`config.mk`:
```
export PLATFORM = asap7
export DESIGN_NAME = cpu_fetch_unit
export DESIGN_NICKNAME = d
export VERILOG_FILES = /design/src/rtl/cpu_fetch_unit.sv
export SDC_FILE = /design/constraint.sdc
export NUM_CORES = 1
export LEC_CHECK = 0
export BUFFER_PORTS_ARGS = -buffer_cell BUFx4_ASAP7_75t_R
export CELL_PAD_IN_SITES_DETAIL_PLACEMENT = 0
export CELL_PAD_IN_SITES_GLOBAL_PLACEMENT = 2
export CORE_AREA = 1 1 14 14.2
export CORNER = BC
export DETAILED_ROUTE_END_ITERATION = 6
export DIE_AREA = 0 0 15 15.2
export PLACE_DENSITY = 0.86
export RECOVER_POWER = 50
export SLEW_MARGIN = 40
export SYNTH_ARGS = -nofsm -noshare
export SYNTH_HDL_FRONTEND = slang
export SYNTH_SLANG_ARGS = --single-unit
```
`constraint.sdc`:
```
# times in ps, capacitances in fF
create_clock -name clk -period 250 [get_ports clk]
set_clock_uncertainty 5 [all_clocks]
set_input_delay 0 -clock clk [delete_from_list [all_inputs] [get_ports clk]]
set_output_delay 0 -clock clk [all_outputs]
set_load 5 [all_outputs]
```
`src/rtl/cpu_fetch_unit.sv`:
```
// Fetch/execute sequencer of the 16-bit multi-cycle CPU: PC, IR, execute-state bit, N/Z flags.
// Optional macro CPU_FETCH_STALL_CNT_EN adds a saturating fetch-stall counter on StallCnt.
module cpu_fetch_unit #(
    parameter logic [15:0] RESET_PC = 16'h0000
) (
    input  logic        clk,
    input  logic        rst,
    input  logic [1:0]  PS,
    input  logic        IR_L,
    input  logic        NS,
    input  logic [15:0] Offset,
    input  logic [15:0] BusD,
    input  logic        FlagLd,
    input  logic        N_in,
    input  logic        Z_in,
    input  logic        IMemAck,
    input  logic [15:0] IMemData,
    output logic        IMemReq,
    output logic [15:0] IMemAddr,
    output logic [15:0] PC,
    output logic [15:0] IR,
    output logic        State,
    output logic        N,
    output logic        Z,
    output logic        ExecEn
`ifdef CPU_FETCH_STALL_CNT_EN
    ,
    output logic [15:0] StallCnt
`endif
);

    typedef enum logic {
        FETCH = 1'b0,
        EXEC  = 1'b1
    } state_t;

    state_t      state, state_nxt;
    logic [15:0] pc_nxt;

    assign IMemAddr = PC;

    always_comb begin
        state_nxt = state;
        IMemReq   = 1'b0;
        ExecEn    = 1'b0;
        case (state)
            FETCH: begin
                IMemReq = 1'b1;
                if (IMemAck) state_nxt = EXEC;
            end
            EXEC: begin
                ExecEn = 1'b1;
                if (IR_L) state_nxt = FETCH;
            end
            default: state_nxt = FETCH;
        endcase
        // The handshake and datapath commit must be quiet during the reset cycle itself.
        if (rst) begin
            IMemReq = 1'b0;
            ExecEn  = 1'b0;
        end
    end

    always_comb begin
        pc_nxt = PC;
        case (PS)
            2'b01:   pc_nxt = PC + 16'd1;
            2'b10:   pc_nxt = PC + Offset;
            2'b11:   pc_nxt = BusD;
            default: pc_nxt = PC;
        endcase
    end

    always_ff @(posedge clk) begin
        if (rst) begin
            state <= FETCH;
            PC    <= RESET_PC;
            IR    <= 16'h0000;
            State <= 1'b0;
            N     <= 1'b0;
            Z     <= 1'b0;
        end else begin
            state <= state_nxt;
            case (state)
                FETCH: begin
                    if (IMemAck) begin
                        IR    <= IMemData;
                        State <= 1'b0;
                    end
                end
                EXEC: begin
                    PC <= pc_nxt;
                    if (FlagLd) begin
                        N <= N_in;
                        Z <= Z_in;
                    end
                    State <= IR_L ? 1'b0 : NS;
                end
                default: ;
            endcase
        end
    end

`ifdef CPU_FETCH_STALL_CNT_EN
    always_ff @(posedge clk) begin
        if (rst) begin
            StallCnt <= 16'h0000;
        end else if (state == FETCH && !IMemAck && StallCnt != 16'hFFFF) begin
            StallCnt <= StallCnt + 16'd1;
        end
    end
`endif

endmodule

```
### After elaboration in Yosys (flattened, before gate mapping)

Index checks and enable logic that the tools add are counted.

* add/subtract/negate cells: 2
* $mul: 0
* div/mod/pow operators: 0
* magnitude comparators: 0
* equal/unequal tests: 4
* shift-type cells: 0
* mux-type cells: 11
* bitwise gates (word level): 1
* reductions and logical operators: 4

Operators by type and width (count)
* one-hot mux 16 bit (3 select lines): 1
* adder 16 x 1 -> 16 bit (second input constant): 1
* adder 16 bit: 1
* two-way mux 1 bit: 8
* AND reduction 2 bit: 3
* equality test 2 bit (second input constant): 2
* one-hot mux 1 bit (2 select lines): 2
* nonzero test 3 bit: 1
* equality test 2 x 1 -> 1 bit (second input constant): 1
* inequality test 2 bit (second input constant): 1
* NOT 1 bit: 1

* register bits: 36
* bits in latches: 0
* memory bits (writable): 0
* ROM bits: 0
* input port bits: 58
* memories: 0

### Logic depth before layout (Yosys ltp)

* word-level depth: 3
* mapped depth: 12
* depth with buffers taken out: 10

### Worst setup path after synthesis

No wires, ideal clock.

* path type: in2reg
* start point: in PS[1]
* end point: reg PC[14] (netlist: IMemAddr[14])
* library setup time: 15.4 ps
* arrival time: 247.1 ps
* data required time: 229.6 ps
* path slack: -17.4 ps
* cell stages on the path: 12
* buffers on the path: 3
* cells stage by stage: BUFx6f BUFx6f AND2x4 BUFx2 NAND2x1 FAx1 AND5x1 OA211x2 OA211x2 OR3x1 OA211x2 AND4x2

* cells in the longest elaborated chain, start to end: 3
* elaborated cells between the ends (all ways): 6

RTL lines
* start, declared: line 8 `input logic [1:0] PS,`
* equality test 2 bit or equality test 2 x 1 -> 1 bit (tied branches): line 66 `case (PS)`
* nonzero test 3 bit (no line)
* AND reduction 2 bit (no line)
* end signal, assigned: line 92 `PC <= pc_nxt;`
* end, declared: line 20 `output logic [15:0] PC,`

Several ways; a longest one is shown, not always the timed one.
A chain may end at the register's enable or synchronous reset.

### Worst setup path after layout

* start point: reg PC[1] (netlist: IMemAddr[1])
* end point: reg PC[15] (netlist: IMemAddr[15])

* cells in the longest elaborated chain, start to end: 2
* elaborated cells between the ends (all ways): 3

RTL lines (line)
* adder 16 bit or adder 16 x 1 -> 16 bit (tied branches): 68, 67
* one-hot mux 16 bit (3 select lines) (*): 66

Mark *: on every way between the ends. The rest lies on a longest branch, timed or not.

==> impl_metrics.yaml <==
outcome:
  outcome: "completed"
sta:
  holdWs_ps: 1.18
  rsz0062_at_grt: "false"
  min_period_ps: 238
  max_freq_mhz: 4200
  hold_violations: 0
  fin_crit_sh: 0.951
  relSlewSlack: 0.805
  tightest_slew_ps: 62.4
  tns_ps: 0
  setup_viol: 0
  final.setup.worst_slack_ps: 12.2
  slew_violations: 0
routing:
  drt_pass1_iterations: 4
  drtAntennaViolNets: 0
  wl_m2_um: 514
  wl_per_cell_um: 2.03
  routed_wl_mm: 1.36
  vias_per_cell: 6.64
  vias: 4450
  m3_length_um: 665
  drt_iter0_drc: 100
  wl_m4_um: 99
  drc: 0
floorplanning:
  initial_utilization: 0.284
  dieHeight_um: 15.2
  coreArea_um2: 168
  rows: 48
  die_w_um: 15
  top_level_ports: 111
  dieArea_um2: 228
cts:
  cts_tree: "built"
  h-tree-depth: 2
  clk_latency_ps: 43
  cts_max_path_buffers: 2
  path_clk_slew_ps: 20
  cts_root_buf: "BUFx4"
  cts-buffers-inserted: 5
  cts_sinks: 36
min_path:
  hp-class: "input port to flop"
  hold_path_startpoint: "rst"
  hold_depth: 5
logic_synthesis:
  syn-num-nets: 470
  synth_top_area_frac: 0.220
  async_reset_ff_frac: 0
  syn_area_um2: 47.7
  synthTopCellsByCount: "46 x OA211x2, 45 x INVx1, 39 x BUFx2"
  netlist_instances: 411
  synth.distinct_cells: 42
  yosysWarningCount: 1
  yosysTopAreaCell: "DFFHQNx1"
  ys_ff_latch: 36
  avgSynthCellArea_um2: 0.116
  synth_area_leaders: "DFFHQNx1 22%, OA211x2 11%, XNOR2x2 7.7%"
  synth_ff_type: "DFFHQNx1"
  ys_seq_area_frac: 0.220
  synth_most_common_cell: "OA211x2"
grt:
  grt.busiest_layer: "M2"
  grt_max_degree: 28
  grtUsagem4: 0.0194
  grt_use_m2: 0.151
  grt_util_m3: 0.149
  grt_first_pass_wirelength_mm: 2.09
  overflow: 0
  grtUsageTotal: 0.0715
  first_global_vias: 4274
place:
  pre_cts_ws_ps: 5.22
  place_area_um2: 60.2
  dp_hpwl_mm: 1.02
  gp_congestion: 0.554
  port-buffer-count: 110
final_layout:
  final_layout_size_suffix_gt1_frac: 0.599
  fillCellCount: 862
  finalInstanceArea_um2: 66.3
  diodes: 0
  area_growth_pct: 38.9
  layout.nets: 632
critical_path:
  worstSetupPathType: "flop to flop"
  r2r-start: "IMemAddr[1]"
  crit_fanout: 4
  endpoint_kind: "flop"
  r2r_cells: 8
  crit_chain: "INVx1, AO22x1, AO32x1, AO32x1, AO21x2, AOI22x1, OA211x2, OA31x2"
  startpoint: "IMemAddr[1]"
  critPathRequiredTime_ps: 281
  crit_arrival_ps: 269
  cp_slowest_cell: "DFFHQNx1"
  max_stage_delay_ps: 47
  crit_top_cell: "AO32x1"
  critPathLaunchType: "flop"
pwr:
  p_per_area_nw_per_um2: 11800
  ir_drop_uv: 3330
  leakagePower_nw: 45.4
flow_run:
  max-cap-violations: 0
cell usage in the layout, fill, tap and decap left out, types with 3 or more instances in the layout:
cell type / n
AOI22x1: 5
AND3x1: 22
NOR2x1: 15
OA21x2: 13
MAJx2: 6
NAND2x1: 29
AND2x2: 20
OAI21x1: 6
AND5x1: 4
OR4x1: 6
BUFx2: 72
XNOR2x1: 3
OA211x2: 46
BUFx3: 17
AO21x1: 26
AO31x2: 4
INVx1: 45
DFFHQNx1: 36
XNOR2x2: 23
OR3x1: 7
AND4x1: 5
BUFx4: 115
OAI22x1: 3
OR2x2: 9
AO32x1: 7
INVx2: 4
per-layer routing:
| layer | share of wire | up-vias |
|---|---|---|
| M1 | - | 1740 |
| M2 | 0.38 | 2368 |
| M3 | 0.49 | 264 |
| M4 | 0.073 | 78 |
| M5 | 0.057 | 0 |
| M6 | 0 | 0 |
| M7 | 0 | - |
worst max-delay path, delay by kind of cell, from the launching register on:
family,cells,cell delay (ps)
AO/OA/AOI/OAI,7,162
flip-flops,1,47
buffers and inverters,1,15
power breakdown:
| group | leakage (nW) | switching, mW | total (mW) | internal [mW] |
|---|---|---|---|---|
| Clock | 0.968 | 0.0845 | 0.200 | 0.116 |
| Combinational | 38.6 | 0.155 | 0.332 | 0.177 |
| Sequential | 5.83 | 0.0144 | 0.251 | 0.237 |
| Total | 45.4 | 0.254 | 0.784 | 0.530 |
path summary, 6_finish.rpt:
kind                                endpoint  slack [ps]
worst max-delay path            IMemAddr[15]          12
worst min-delay path            IMemAddr[11]           1
worst max register to register  IMemAddr[15]          12
worst min register to register  IMemAddr[14]          49
timing repair:
| action | 4_1_cts | 5_1_grt |
|---|---|---|
| hold buffers | 66 | 3 |
| setup buffers | 0 | 0 |
| endpoints found under the hold margin | 26 | 3 |
| gates resized for setup | 0 | 0 |
logic make-up (layout without fill, tap and decap cells):
| group | count (synthesis) | count (layout) | share of synthesized area |
|---|---|---|---|
| adder cells (fa/ha/maj) | 7 | 7 | 0.0208 |
| flip-flops | 36 | 36 | 0.220 |
| XOR/XNOR | 28 | 28 | 0.0950 |
| AND/OR/NAND/NOR | 122 | 122 | 0.233 |
| AO/OA/AOI/OAI | 124 | 124 | 0.311 |
| buffers and inverters | 94 | 257 | 0.120 |
per-stage QoR:
stage	cells	util	total power, mW
floorplan	411	-	0.478
global placement	593	0.358	0.565
detailed placement	593	0.358	0.566
CTS	667	0.394	0.786
global route	670	0.395	0.805
finish	670	0.395	0.784
area by class of cell:
class,instances,area (µm²),share of cell area
flip-flops and latches,36,10.5,0.158
inverters,50,2.29,0.0345
clock buffers,8,1.14,0.0171
repair buffers,199,18.0,0.272
multi-input cells,281,31.6,0.476
well taps,96,2.80,0.0422
registers in the layout (all words and copies together) (netlist names):
register  flops
IMemAddr     16
IR           16
N             1
State         1
Z             1
state         1
No activity file was read; power rests on OpenSTA's default activity.
